## src/rtl/servo_ramp.sv

```systemverilog
// Rate-limited position sequencer feeding the servo PWM compare register.
// Optional autonomous sweep mode is built only when SERVO_RAMP_SWEEP_EN is defined.
module servo_ramp #(
    parameter logic [15:0] PMIN    = 16'h0600,
    parameter logic [15:0] PMAX    = 16'h1A00,
    parameter logic [15:0] STEP    = 16'h0010,
    parameter logic [15:0] TICKDIV = 16'd49999
) (
    input  logic        clk,
    input  logic        resetb,
    input  logic        tgt_valid,
    output logic        tgt_ready,
    input  logic [15:0] tgt_data,
    input  logic [15:0] tgt_step,
    input  logic        sweep,
    output logic [15:0] setPwm,
    output logic        busy,
    output logic        done
);

`ifdef SERVO_RAMP_SWEEP_EN
    typedef enum logic [1:0] {IDLE, RAMP, SWEEP_UP, SWEEP_DN} state_t;
`else
    typedef enum logic [1:0] {IDLE, RAMP} state_t;
`endif

    state_t      state_q, state_d;
    logic [15:0] cnt_q, cnt_d;
    logic [15:0] pwm_q, pwm_d;
    logic [15:0] tgt_q, tgt_d;
    logic [15:0] step_q, step_d;
    logic        ready_q, ready_d;
    logic        busy_q, busy_d;
    logic        done_q, done_d;
    logic        tick;
    logic        accept;
    logic [16:0] diff;

    function automatic logic [15:0] clamp(input logic [15:0] v);
        if (v < PMIN) return PMIN;
        if (v > PMAX) return PMAX;
        return v;
    endfunction

    assign tick   = (cnt_q == TICKDIV);
    assign cnt_d  = tick ? 16'd0 : cnt_q + 16'd1;
    assign accept = tgt_valid && ready_q;
    // Both operands are within 16 bits, so the 17-bit magnitude cannot wrap.
    assign diff   = (tgt_q >= pwm_q) ? ({1'b0, tgt_q} - {1'b0, pwm_q})
                                     : ({1'b0, pwm_q} - {1'b0, tgt_q});

`ifdef SERVO_RAMP_SWEEP_EN
    logic [16:0] up_sum;
    assign up_sum = {1'b0, pwm_q} + {1'b0, STEP};
`else
    logic unused_sweep;
    assign unused_sweep = ^{sweep, STEP};
`endif

    always_comb begin
        state_d = state_q;
        pwm_d   = pwm_q;
        tgt_d   = tgt_q;
        step_d  = step_q;
        done_d  = 1'b0;
        if (accept) begin
            // A tick landing on the accept edge is deliberately dropped.
            tgt_d   = clamp(tgt_data);
            step_d  = (tgt_step == 16'd0) ? 16'd1 : tgt_step;
            state_d = RAMP;
        end else begin
            case (state_q)
                IDLE: begin
`ifdef SERVO_RAMP_SWEEP_EN
                    if (sweep) state_d = SWEEP_UP;
`endif
                end
                RAMP: begin
                    if (tick) begin
                        if (diff <= {1'b0, step_q}) begin
                            pwm_d   = tgt_q;
                            done_d  = 1'b1;
                            state_d = IDLE;
                        end else if (tgt_q > pwm_q) begin
                            pwm_d = pwm_q + step_q;
                        end else begin
                            pwm_d = pwm_q - step_q;
                        end
                    end
                end
`ifdef SERVO_RAMP_SWEEP_EN
                SWEEP_UP: begin
                    if (tick) begin
                        if (!sweep) begin
                            state_d = IDLE;
                        end else if (up_sum >= {1'b0, PMAX}) begin
                            pwm_d   = PMAX;
                            state_d = SWEEP_DN;
                        end else begin
                            pwm_d = up_sum[15:0];
                        end
                    end
                end
                SWEEP_DN: begin
                    if (tick) begin
                        if (!sweep) begin
                            state_d = IDLE;
                        end else if ({1'b0, pwm_q} <= ({1'b0, PMIN} + {1'b0, STEP})) begin
                            pwm_d   = PMIN;
                            state_d = SWEEP_UP;
                        end else begin
                            pwm_d = pwm_q - STEP;
                        end
                    end
                end
`endif
                default: state_d = IDLE;
            endcase
        end
        // The done cycle still reads as busy/not-ready so the host sees one clean hand-back.
        ready_d = (state_d != RAMP) && !done_d;
        busy_d  = (state_d != IDLE) || done_d;
    end

    always_ff @(posedge clk or negedge resetb) begin
        if (!resetb) begin
            state_q <= IDLE;
            cnt_q   <= 16'd0;
            pwm_q   <= PMIN;
            tgt_q   <= 16'd0;
            step_q  <= 16'd0;
            ready_q <= 1'b1;
            busy_q  <= 1'b0;
            done_q  <= 1'b0;
        end else begin
            state_q <= state_d;
            cnt_q   <= cnt_d;
            pwm_q   <= pwm_d;
            tgt_q   <= tgt_d;
            step_q  <= step_d;
            ready_q <= ready_d;
            busy_q  <= busy_d;
            done_q  <= done_d;
        end
    end

    assign setPwm    = pwm_q;
    assign tgt_ready = ready_q;
    assign busy      = busy_q;
    assign done      = done_q;

endmodule

```

## config.mk

```make
export PLATFORM = asap7
export DESIGN_NAME = servo_ramp
export DESIGN_NICKNAME = d
export VERILOG_FILES = /design/src/rtl/servo_ramp.sv
export SDC_FILE = /design/constraint.sdc
export NUM_CORES = 1
export LEC_CHECK = 0
export ABC_CLOCK_PERIOD_IN_PS = 2540
export BUFFER_PORTS_ARGS = -buffer_cell BUFx2_ASAP7_75t_R
export CORE_ASPECT_RATIO = 0.5
export CORE_UTILIZATION = 65
export CORNER = WC
export DETAILED_ROUTE_END_ITERATION = 7
export HOLD_SLACK_MARGIN = 15.0
export PLACE_DENSITY = 0.87
export SYNTH_ARGS = -nofsm -noshare
export SYNTH_HDL_FRONTEND = slang
export SYNTH_SLANG_ARGS = --single-unit
```

## constraint.sdc

```tcl
# times in ps, capacitances in fF
create_clock -name clk -period 2540 [get_ports clk]
set_input_delay 127 -clock clk [delete_from_list [all_inputs] [get_ports clk]]
set_output_delay 127 -clock clk [all_outputs]
set_load 1 [all_outputs]
```

==> results of run 1 <==
==> logic make-up after synthesis <==
group	share of synthesized area [%]
XOR/XNOR	12.7
other	0.0425
flip-flops	24.0
buffers and inverters	6.89
adder cells (fa/ha/maj)	3.73
AND/OR/NAND/NOR	28.6
AO/OA/AOI/OAI	24.1
==> worst reg2reg max path, stage by stage, from the launching register on <==
cell         delay (ps)
DFFASRHQNx1         147
NAND2x1              52
FAx1                 45
INVx1                46
AO221x1              60
AND4x1               83
OAI21x1              68
AND3x1               48
XNOR2x2              48
FAx1                 50
FAx1                 84
INVx1                34
OR5x1                73
AND3x1               36
OAI21x1              28
AO21x1               48
AND4x1               56
NOR3x1               35
OA21x2               52
OA21x2               42
XNOR2x2              47
AND4x1               46
AO21x1               25
==> stage by stage <==
stage | utilization, % | area, um2 | hold slack [ps]
finish | 71.9 | 110 | 48.7
global placement | 70.5 | 108 | 89.1
floorplan | - | 106 | 84.2
detailed placement | 70.5 | 108 | 92.8
global route | 71.9 | 110 | 51.3
CTS | 71.9 | 110 | 52.6
==> cell usage in the layout, fill, tap and decap left out, types with 7 or more instances in the layout <==
cell / netlist / layout
OR2x2: 23 / 23
AO221x1: 7 / 7
AND4x1: 24 / 24
INVx1: 68 / 68
NAND2x1: 76 / 76
NOR2x1: 15 / 15
BUFx4: 0 / 9
AND2x2: 43 / 43
XOR2x2: 22 / 22
OA211x2: 13 / 13
OR3x1: 30 / 30
TIEHIx1: 1 / 65
MAJx2: 23 / 23
AND3x1: 58 / 58
OAI22x1: 9 / 9
AO21x1: 65 / 65
AOI21x1: 15 / 15
AOI22x1: 7 / 7
DFFASRHQNx1: 65 / 65
OA21x2: 40 / 40
OR4x1: 22 / 22
AO22x1: 13 / 13
XNOR2x2: 57 / 57
BUFx2: 28 / 55
OAI21x1: 20 / 20
==> final timing paths <==
check | start | to | depth (start not counted)
worst max-delay path | setPwm[0]$_DFFE_PN0P_ | setPwm[15]$_DFFE_PN0P_ | 22
max in group asynchronous | resetb | step_q[6]$_DFFE_PN0P_ | 2
worst max register to register | setPwm[0]$_DFFE_PN0P_ | setPwm[15]$_DFFE_PN0P_ | 22
worst min register to register | cnt_q[0]$_DFF_PN0_ | cnt_q[0]$_DFF_PN0_ | 0
min in group clk | tgt_data[7] | tgt_q[7]$_DFFE_PN0P_ | 2
worst min-delay path | resetb | cnt_q[11]$_DFF_PN0_ | 1
==> routing by layer <==
layer	track usage [%]	up-vias	part of all wire, %
M2	32.1	4398	32
M5	3.04	4	3.3
M7	0	-	0
M4	2.58	89	15
M6	0	0	0.17
M1	-	2979	-
M3	27.2	740	50
==> registers in the layout, indices dropped and copies added, names as in the netlist <==
signal and flops:
busy 1, step_q 16, tgt_q 13, cnt_q 16, state_q 1, tgt_ready 1, done 1, setPwm 16
==> area by class of cell <==
type,count,area [um2],area share [%]
multi-input cells,636,71.1,64.6
inverters,74,3.35,3.05
clock inverters,6,0.991,0.901
well taps,64,1.87,1.70
clock buffers,10,1.12,1.02
flip-flops and latches,65,24.6,22.4
tie cells,65,2.84,2.58
repair buffers,56,4.10,3.72
==> power by group <==
group,internal [mW],total [mW],switching [mW]
Sequential,0.0199,0.0256,0.00558
Clock,0.00742,0.0178,0.0103
Combinational,0.0403,0.0757,0.0343
==> metrics.txt, run 1 <==
status=finished, final reports clean; Seq/Total Area, Yosys=24.0%; Skew-Pair Late Insertion Delay=96 ps; DRC=0; Place WS=1294 ps; Pwr Density=1080 mW/mm2; Pre-Repair DR Iteration Count=4; Crit-path slowest cell=DFFASRHQNx1; fillers=766; measured slew at the worst slew-check pin=roughly 210 ps; drt wl/cell=2.46 um; critical path class=reg2reg; synthesized cell area=between 100 and 150 um2; largest net degree at the start of global routing=37; wire length on M4=approximately 360 um; top_reg_cell synth=DFFASRHQNx1; Syn-to-layout area delta=6.95%; Tot GR Track Use=between 10% and 20%; worst vdd ir=0.428 mV; crit path max fanout=10; critical path's top delay family=simple AND/OR/NAND/NOR gates; synth warn=1; clk buf depth=2; top-count cell post-synth=NAND2x1; critical path cell sequence=NAND2x1 > FAx1 > INVx1 > AO221x1 > AND4x1 > OAI21x1 > AND3x1 > XNOR2x2 > FAx1 > FAx1 > INVx1 > OR5x1 > AND3x1 > OAI21x1 > AO21x1 > AND4x1 > NOR3x1 > OA21x2 > OA21x2 > XNOR2x2 > AND4x1 > AO21x1; Power Total=119 uW; Routed WL=between 2000 and 2500 um; final period utilization=approximately half; Synth area leaders=DFFASRHQNx1 (24%), XNOR2x2 (8.9%), NAND2x1 (6.5%), AO21x1 (5.5%), AND3x1 (4.9%); vias per std cell=8.41; Buffers & Inverters on Critical Path=2; Clk pin slew, worst setup/hold paths=39 ps; Slew HR=between 30 and 40%; setup violation total in the final timing report=0; commonest cells in the synthesized netlist=NAND2x1 (76), INVx1 (68), AO21x1 (65), DFFASRHQNx1 (65), AND3x1 (58); Crit. End Element=flop; first-pass GRT wire length=3670 um; # resized after CTS=0; Hold Fails Final Rpt=0; n_diodes=0; H-tree lvl count=3; Setup TNS Final=0 ps; WP data arrival=1350 ps; wire length on M2=761 um; count of input and output buffers=53; placed instance count=960; maxcap violations=0; CP Launch Type=flop; Synth Register Bits=65; layout cell share with drive strength beyond 1=35.6%; CTS Sinks=65; CTS Buf Count=9; hold_buf cts=0; worst min path class=in2async; R2R Setup Slk=1257 ps; Final WS setup=1257 ps; share of the synthesized area in the top cell type=a little under a quarter; DP Wirelength=1840 um; Pleak=1280 nW; Die Wd=19.8 um; crit path time final=1283 ps; nets@finish=947; M3 Wirelength=~1200 um; num ports=between 50 and 60; Post-synth ARST share=100%; synthesized area per cell=0.126 um2; final slew viol count=0; vias after detailed routing=8210; fmax=between 0.7 and 0.8 GHz; DIE AREA=216 um2; Layout Skew=7.11 ps; grt ovf=0; chip height=approximately 11 um; number of global-route vias before repair=roughly 7300; worst path required time=2607 ps; post-route ant nets=0; Initial Util=67.2%; cell taking the most area after synthesis=DFFASRHQNx1; CTS root buffer=BUFx4; core area=153 um2; Largest stage delay, worst path=about 150 ps; Routability Congestion=approximately 0.66; Cells after Synth=817; initial DRC count=167; Rows=32; CTS tree=built; RSZ-0062 raised after global routing=false; final cell count without fillers=976; distinct cell type count after synthesis=just under 50; Post-CTS Setup Inserts=0
Power figures use the tool's default switching activity.
==> inputs of run 2 (changes only) <==
Settings changed: ABC_AREA set to 1, ABC_CLOCK_PERIOD_IN_PS 2540 to 1047, CORE_UTILIZATION 65 to 57, PLACE_DENSITY 0.87 to 0.8.
Clock period 2540 ps to 1047 ps, I/O delays scaled along.
==> run 2 against run 1 <==
Global-route usage shrank 1.4 points. Flip-flop and latch count is the same. Utilization shrank 9.2 points. Cell area grew 21%. Critical path type unchanged. Critical endpoint is now setPwm[13]$_DFFE_PN0P_.
==> metrics.txt, run 2 <==
most frequent CP cell=OAI21x1; CTS tree=built; crit path time final=968 ps; Tot GR Track Use=12.0%; grt ovf=0; RSZ-0062 raised after global routing=false; post-route ant nets=0; DIE AREA=281 um2; most frequent cells in the layout=INVx1 (166), NAND2x1 (143), OAI21x1 (143); R2R depth=20; commonest non-fill, non-tap cell in the layout=INVx1; Min-Delay Endpoint=step_q[15]$_DFFE_PN0P_; critical path class=reg2reg; Slew HR=40.5%; number of global-route vias before repair=8828; wire length on M2=between 1000 and 1500 um; Crit. End Element=flop; wire length on M4=345 um; Syn-to-layout area delta=8.85%; CTS root buffer=BUFx4; vias after detailed routing=9680; Initial Util=57.6%; Pwr Density=1990 mW/mm2; RR Endpoint=setPwm[13]$_DFFE_PN0P_; Layout Skew=7.10 ps; Clk pin slew, worst setup/hold paths=between 30 and 40 ps; synthesized cell area=122 um2; CTS Sinks=65; M3 Wirelength=1290 um; Buffers & Inverters on Critical Path=3; worst hold start=tgt_step[15]; synthesized area per cell=0.113 um2; top-count cell post-synth=INVx1; CTS Buf Count=9; synth warn=1; crit path max fanout=5; Synth area leaders=DFFASRHQNx1 (20%), OAI21x1 (14%), AOI21x1 (11%), NAND2x1 (10%), NOR2x1 (9.1%); final cell count without fillers=about 1300; Crit-path slowest cell=DFFASRHQNx1; worst hold margin=22.2 ps; Reg-to-Reg Start=setPwm[0]$_DFFE_PN0P_; Routability Congestion=0.601; worst path required time=1108 ps; core area=212 um2; Pleak=1630 nW; nets@finish=1263; critical path cell sequence=INVx2 > NOR2x1 > INVx1 > FAx1 > OA21x2 > OAI21x1 > AOI21x1 > NAND2x1 > XOR2x2 > FAx1 > FAx1 > NAND3x1 > AOI21x1 > AOI21x1 > OAI21x1 > NAND2x1 > INVx1 > OAI21x1 > NAND2x1 > OAI21x1; cell taking the most area after synthesis=DFFASRHQNx1; count of input and output buffers=53; DP Wirelength=2290 um; n_diodes=0; fillers=between 1000 and 1500; R2R Setup Slk=79 ps; Final WS setup=78.5 ps; Place WS=87.9 ps; num ports=55; Pre-Repair DR Iteration Count=4; Synth Register Bits=65; Largest stage delay, worst path=117 ps; top_reg_cell synth=DFFASRHQNx1; placed instance count=1256; Rows=38; critical path's top delay family=compound AO/OA/AOI/OAI gates; CP Launch Type=flop; H-tree lvl count=3; Hold Fails Final Rpt=0; Skew-Pair Late Insertion Delay=95 ps; share of the synthesized area in the top cell type=20.2%; maxcap violations=0; WP data arrival=1030 ps; final slew viol count=0; Die Wd=around 23 um; first-pass GRT wire length=4290 um; initial DRC count=approximately 160; Post-synth ARST share=100%; worst vdd ir=1.09 mV; Seq/Total Area, Yosys=between 20% and 30%; status=finished, final reports clean; worst min path class=in2reg; layout cell share with drive strength beyond 1=between 20% and 30%; setup violation total in the final timing report=0; chip height=12.4 um; Cells after Synth=1085; fmax=1.03 GHz; DRC=0; hold path depth=3; Setup TNS Final=0 ps; vias per std cell=7.42; clk buf depth=2; Power Total=265 uW; Routed WL=2720 um; measured slew at the worst slew-check pin=191 ps; distinct cell type count after synthesis=39; commonest cells in the synthesized netlist=INVx1 (166), NAND2x1 (143), OAI21x1 (143), NOR2x1 (127), AOI21x1 (113); final period utilization=92.5%; drt wl/cell=roughly 2.1 um; largest net degree at the start of global routing=34
## run 2: per-layer routing
layer	vias up	share of wire, %	GRT usage (%)
M6	0	0	0
M7	-	0	0
M1	3688	-	-
M3	666	47	23.9
M5	2	1.9	1.73
M4	61	13	2.84
M2	5263	38	29.8
## run 2: per-stage QoR
stage / util, % / instance area, um2
2_1_floorplan: - / 125
3_3_place_gp: 60.7 / 129
3_5_place_dp: 60.7 / 129
4_1_cts: 62.7 / 133
5_1_grt: 62.7 / 133
6_report: 62.7 / 133
## run 2: timing repair
item                                   CTS  global route
setup buffers                            0             0
hold buffers                            32             0
endpoints found under the hold margin   67             0
gates resized for setup                  0             0
## run 2: cell families after synthesis
kind of cell | after synthesis | synth area share, %
and+or+nand+nor | 414 | 32.5
AOI/OAI and AO/OA | 334 | 30.6
buffers and inverters | 218 | 9.63
DFF | 65 | 20.2
xor gates and xnor gates | 48 | 6.31
adders and majority gates | 5 | 0.775
other | 1 | 0.0358
## run 2: cell type report
type | count | area (um2) | area share, %
multi-input combinational | 801 | 85.8 | 64.5
sequential | 65 | 24.6 | 18.5
inverter | 181 | 8.21 | 6.17
timing repair buffer | 100 | 7.48 | 5.62
tie | 65 | 2.84 | 2.14
tap | 76 | 2.22 | 1.67
clock buffer | 12 | 1.50 | 1.13
clock inverter | 4 | 0.394 | 0.296
## run 2: tightest hold or removal path, cell delays in order
cell	delay [ps]
BUFx2	23
BUFx2	33
AO21x1	34
## run 2: worst max-delay path by stage
stage | start | endpoint | slack, ps | depth (start not counted)
final | setPwm[0]$_DFFE_PN0P_ | setPwm[13]$_DFFE_PN0P_ | 79 | 20
after floorplan | setPwm[0]$_DFFE_PN0P_ | setPwm[13]$_DFFE_PN0P_ | 119 | 21
after global routing | setPwm[0]$_DFFE_PN0P_ | setPwm[13]$_DFFE_PN0P_ | 31 | 20
after CTS | setPwm[0]$_DFFE_PN0P_ | setPwm[13]$_DFFE_PN0P_ | 80 | 20
after detailed placement | setPwm[0]$_DFFE_PN0P_ | setPwm[13]$_DFFE_PN0P_ | 88 | 20
after global placement | setPwm[0]$_DFFE_PN0P_ | setPwm[11]$_DFFE_PN0P_ | 107 | 18
## run 2: report_power, final
part           switching [mW]  internal, mW  total (mW)
clock network          0.0229        0.0226      0.0455
registers              0.0109        0.0456      0.0567
logic                  0.0993        0.0621       0.163
==> inputs of run 3 (changes only) <==
Settings changed: BUFFER_PORTS_ARGS -buffer_cell BUFx2_ASAP7_75t_R to unset, CORE_UTILIZATION 57 to 59, DONT_BUFFER_PORTS set to 1.
==> run 3 against run 2 <==
Worst hold slack got worse by 0.75 ps. Largest power group unchanged. Combinational power about the same. Routed wire length unchanged. Clock power about the same. Fmax decreased by 2.7%. First-iteration DRC count decreased by 10%. Non-clock buffer count decreased by 9. Clock skew decreased by 0.68 ps. Worst setup slack got worse by 27 ps. Critical path type unchanged.
==> metrics.txt, run 3 (synthesized netlist as in run 2, its figures left out) <==
DRC=0; register area=between 20 and 25 um2; Die Wd=roughly 22 um; DP Wirelength=2240 um; Routability Congestion=slightly below 0.6; Syn-to-layout area delta=8.30%; clk buf depth=2; fmax=1.00 GHz; Post-CTS Setup Inserts=0; grt ovf=0; crit path time final=996 ps; measured slew at the worst slew-check pin=199 ps; commonest non-fill, non-tap cell in the layout=INVx1; final period utilization=approximately 95%; n_diodes=0; multi-input logic area=between 80 and 90 um2; fillers=between 1000 and 1500; number of global-route vias before repair=8750; CTS Sinks=65; drt wl/cell=2.11 um; RSZ-0062 raised after global routing=false; Clk pin slew, worst setup/hold paths=about 35 ps; Slew HR=38.0%; CTS root buffer=BUFx4; Crit. End Element=flop; H-tree lvl count=3; chip height=about 12 um; worst vdd ir=0.867 mV; CTS Buf Count=9; Routed WL=between 2000 and 3000 um; CP Launch Type=flop; Power Total=267 uW; Pwr Density=a little over 2000 mW/mm2; post-route ant nets=0; Reg-to-Reg Start=setPwm[0]$_DFFE_PN0P_; maxcap violations=0; Pleak=approximately 1600 nW; final slew viol count=0; R2R depth=20; crit path max fanout=11; vias after detailed routing=9597; Layout Skew=6.43 ps; worst path required time=1109 ps; critical path class=reg2reg; core area=203 um2; nets@finish=1254; RR Endpoint=setPwm[14]$_DFFE_PN0P_; Setup TNS Final=0 ps; worst min path class=in2async; num ports=55; Rows=37; layout cell share with drive strength beyond 1=20.1%; first-pass GRT wire length=4280 um; CTS tree=built; Tot GR Track Use=12.2%; Pre-Repair DR Iteration Count=4; R2R Setup Slk=51 ps; Hold Fails Final Rpt=0; most frequent cells in the layout=INVx1 (165), NAND2x1 (143), OAI21x1 (143); largest net degree at the start of global routing=66; Skew-Pair Late Insertion Delay=94 ps; status=finished, final reports clean; initial DRC count=143; Placement Cell Area=125 um2; WP data arrival=1058 ps; design area=132 um2; count of input and output buffers=0; Initial Util=60.3%; vias per std cell=7.42; setup violation total in the final timing report=0; DIE AREA=272 um2
[run 3: changes by cell type in the layout (fill, tap and decap cells not counted), sizes merged]
cell,change
BUF,-9
[run 3: area by class of cell]
type / count / share of cell area, %
well taps: 74 / 1.63
tie cells: 65 / 2.15
multi-input cells: 801 / 64.8
repair buffers: 91 / 5.17
flip-flops and latches: 65 / 18.6
inverters: 181 / 6.21
clock buffers: 12 / 1.13
clock inverters: 4 / 0.297
[run 3: where the power goes]
group	switching (mW)	internal, mW
Combinational	0.0983	0.0643
Sequential	0.0114	0.0456
Clock	0.0226	0.0227
Total	0.132	0.133
[run 3: how the worst max path moves through the flow]
stage                           from                      to  slack (ps)
3_5_place_dp   setPwm[0]$_DFFE_PN0P_  setPwm[14]$_DFFE_PN0P_          67
5_1_grt        setPwm[0]$_DFFE_PN0P_  setPwm[14]$_DFFE_PN0P_          19
3_3_place_gp   setPwm[0]$_DFFE_PN0P_  setPwm[14]$_DFFE_PN0P_          88
4_1_cts        setPwm[0]$_DFFE_PN0P_  setPwm[14]$_DFFE_PN0P_          61
2_1_floorplan  setPwm[0]$_DFFE_PN0P_  setPwm[13]$_DFFE_PN0P_         119
6_report       setPwm[0]$_DFFE_PN0P_  setPwm[14]$_DFFE_PN0P_          51
[run 3: per-stage QoR]
stage               instances  hold slack (ps)  util, %  setup slack (ps)
floorplan                1149             9.51        -               119
global placement         1199             24.2     61.5              87.8
detailed placement       1199             22.4     61.5              67.1
CTS                      1292             17.5     65.3              61.0
global route             1293             20.4     65.3              19.3
finish                   1293             21.4     65.3              51.1
[run 3: routing by layer]
layer	up-vias	global-route usage (%)	wire length (um)	share of wire (%)
M3	658	24.4	1280	47
M1	3670	-	-	-
M6	0	0	0	0
M7	-	0	0	0
M5	0	2.36	73	2.7
M2	5200	29.1	947	35
M4	69	3.65	419	15
[run 3: what timing repair did]
action                                  CTS  global route
hold buffers                             77             1
hold endpoints to repair                 94             1
endpoints found under the setup margin    0             0
[run 3: critical path, stage by stage, from the launching register on]
cell,delay (ps)
DFFASRHQNx1,109
INVx2,41
NOR2x1,33
INVx1,35
FAx1,77
OA21x2,82
OAI21x1,41
AOI21x1,47
BUFx2,78
INVx1,55
NAND2x1,40
NAND3x1,35
NAND2x1,63
NOR2x1,54
AOI21x1,28
OAI21x1,27
NAND2x1,33
INVx1,21
OAI21x1,22
NAND2x1,17
OAI21x1,18
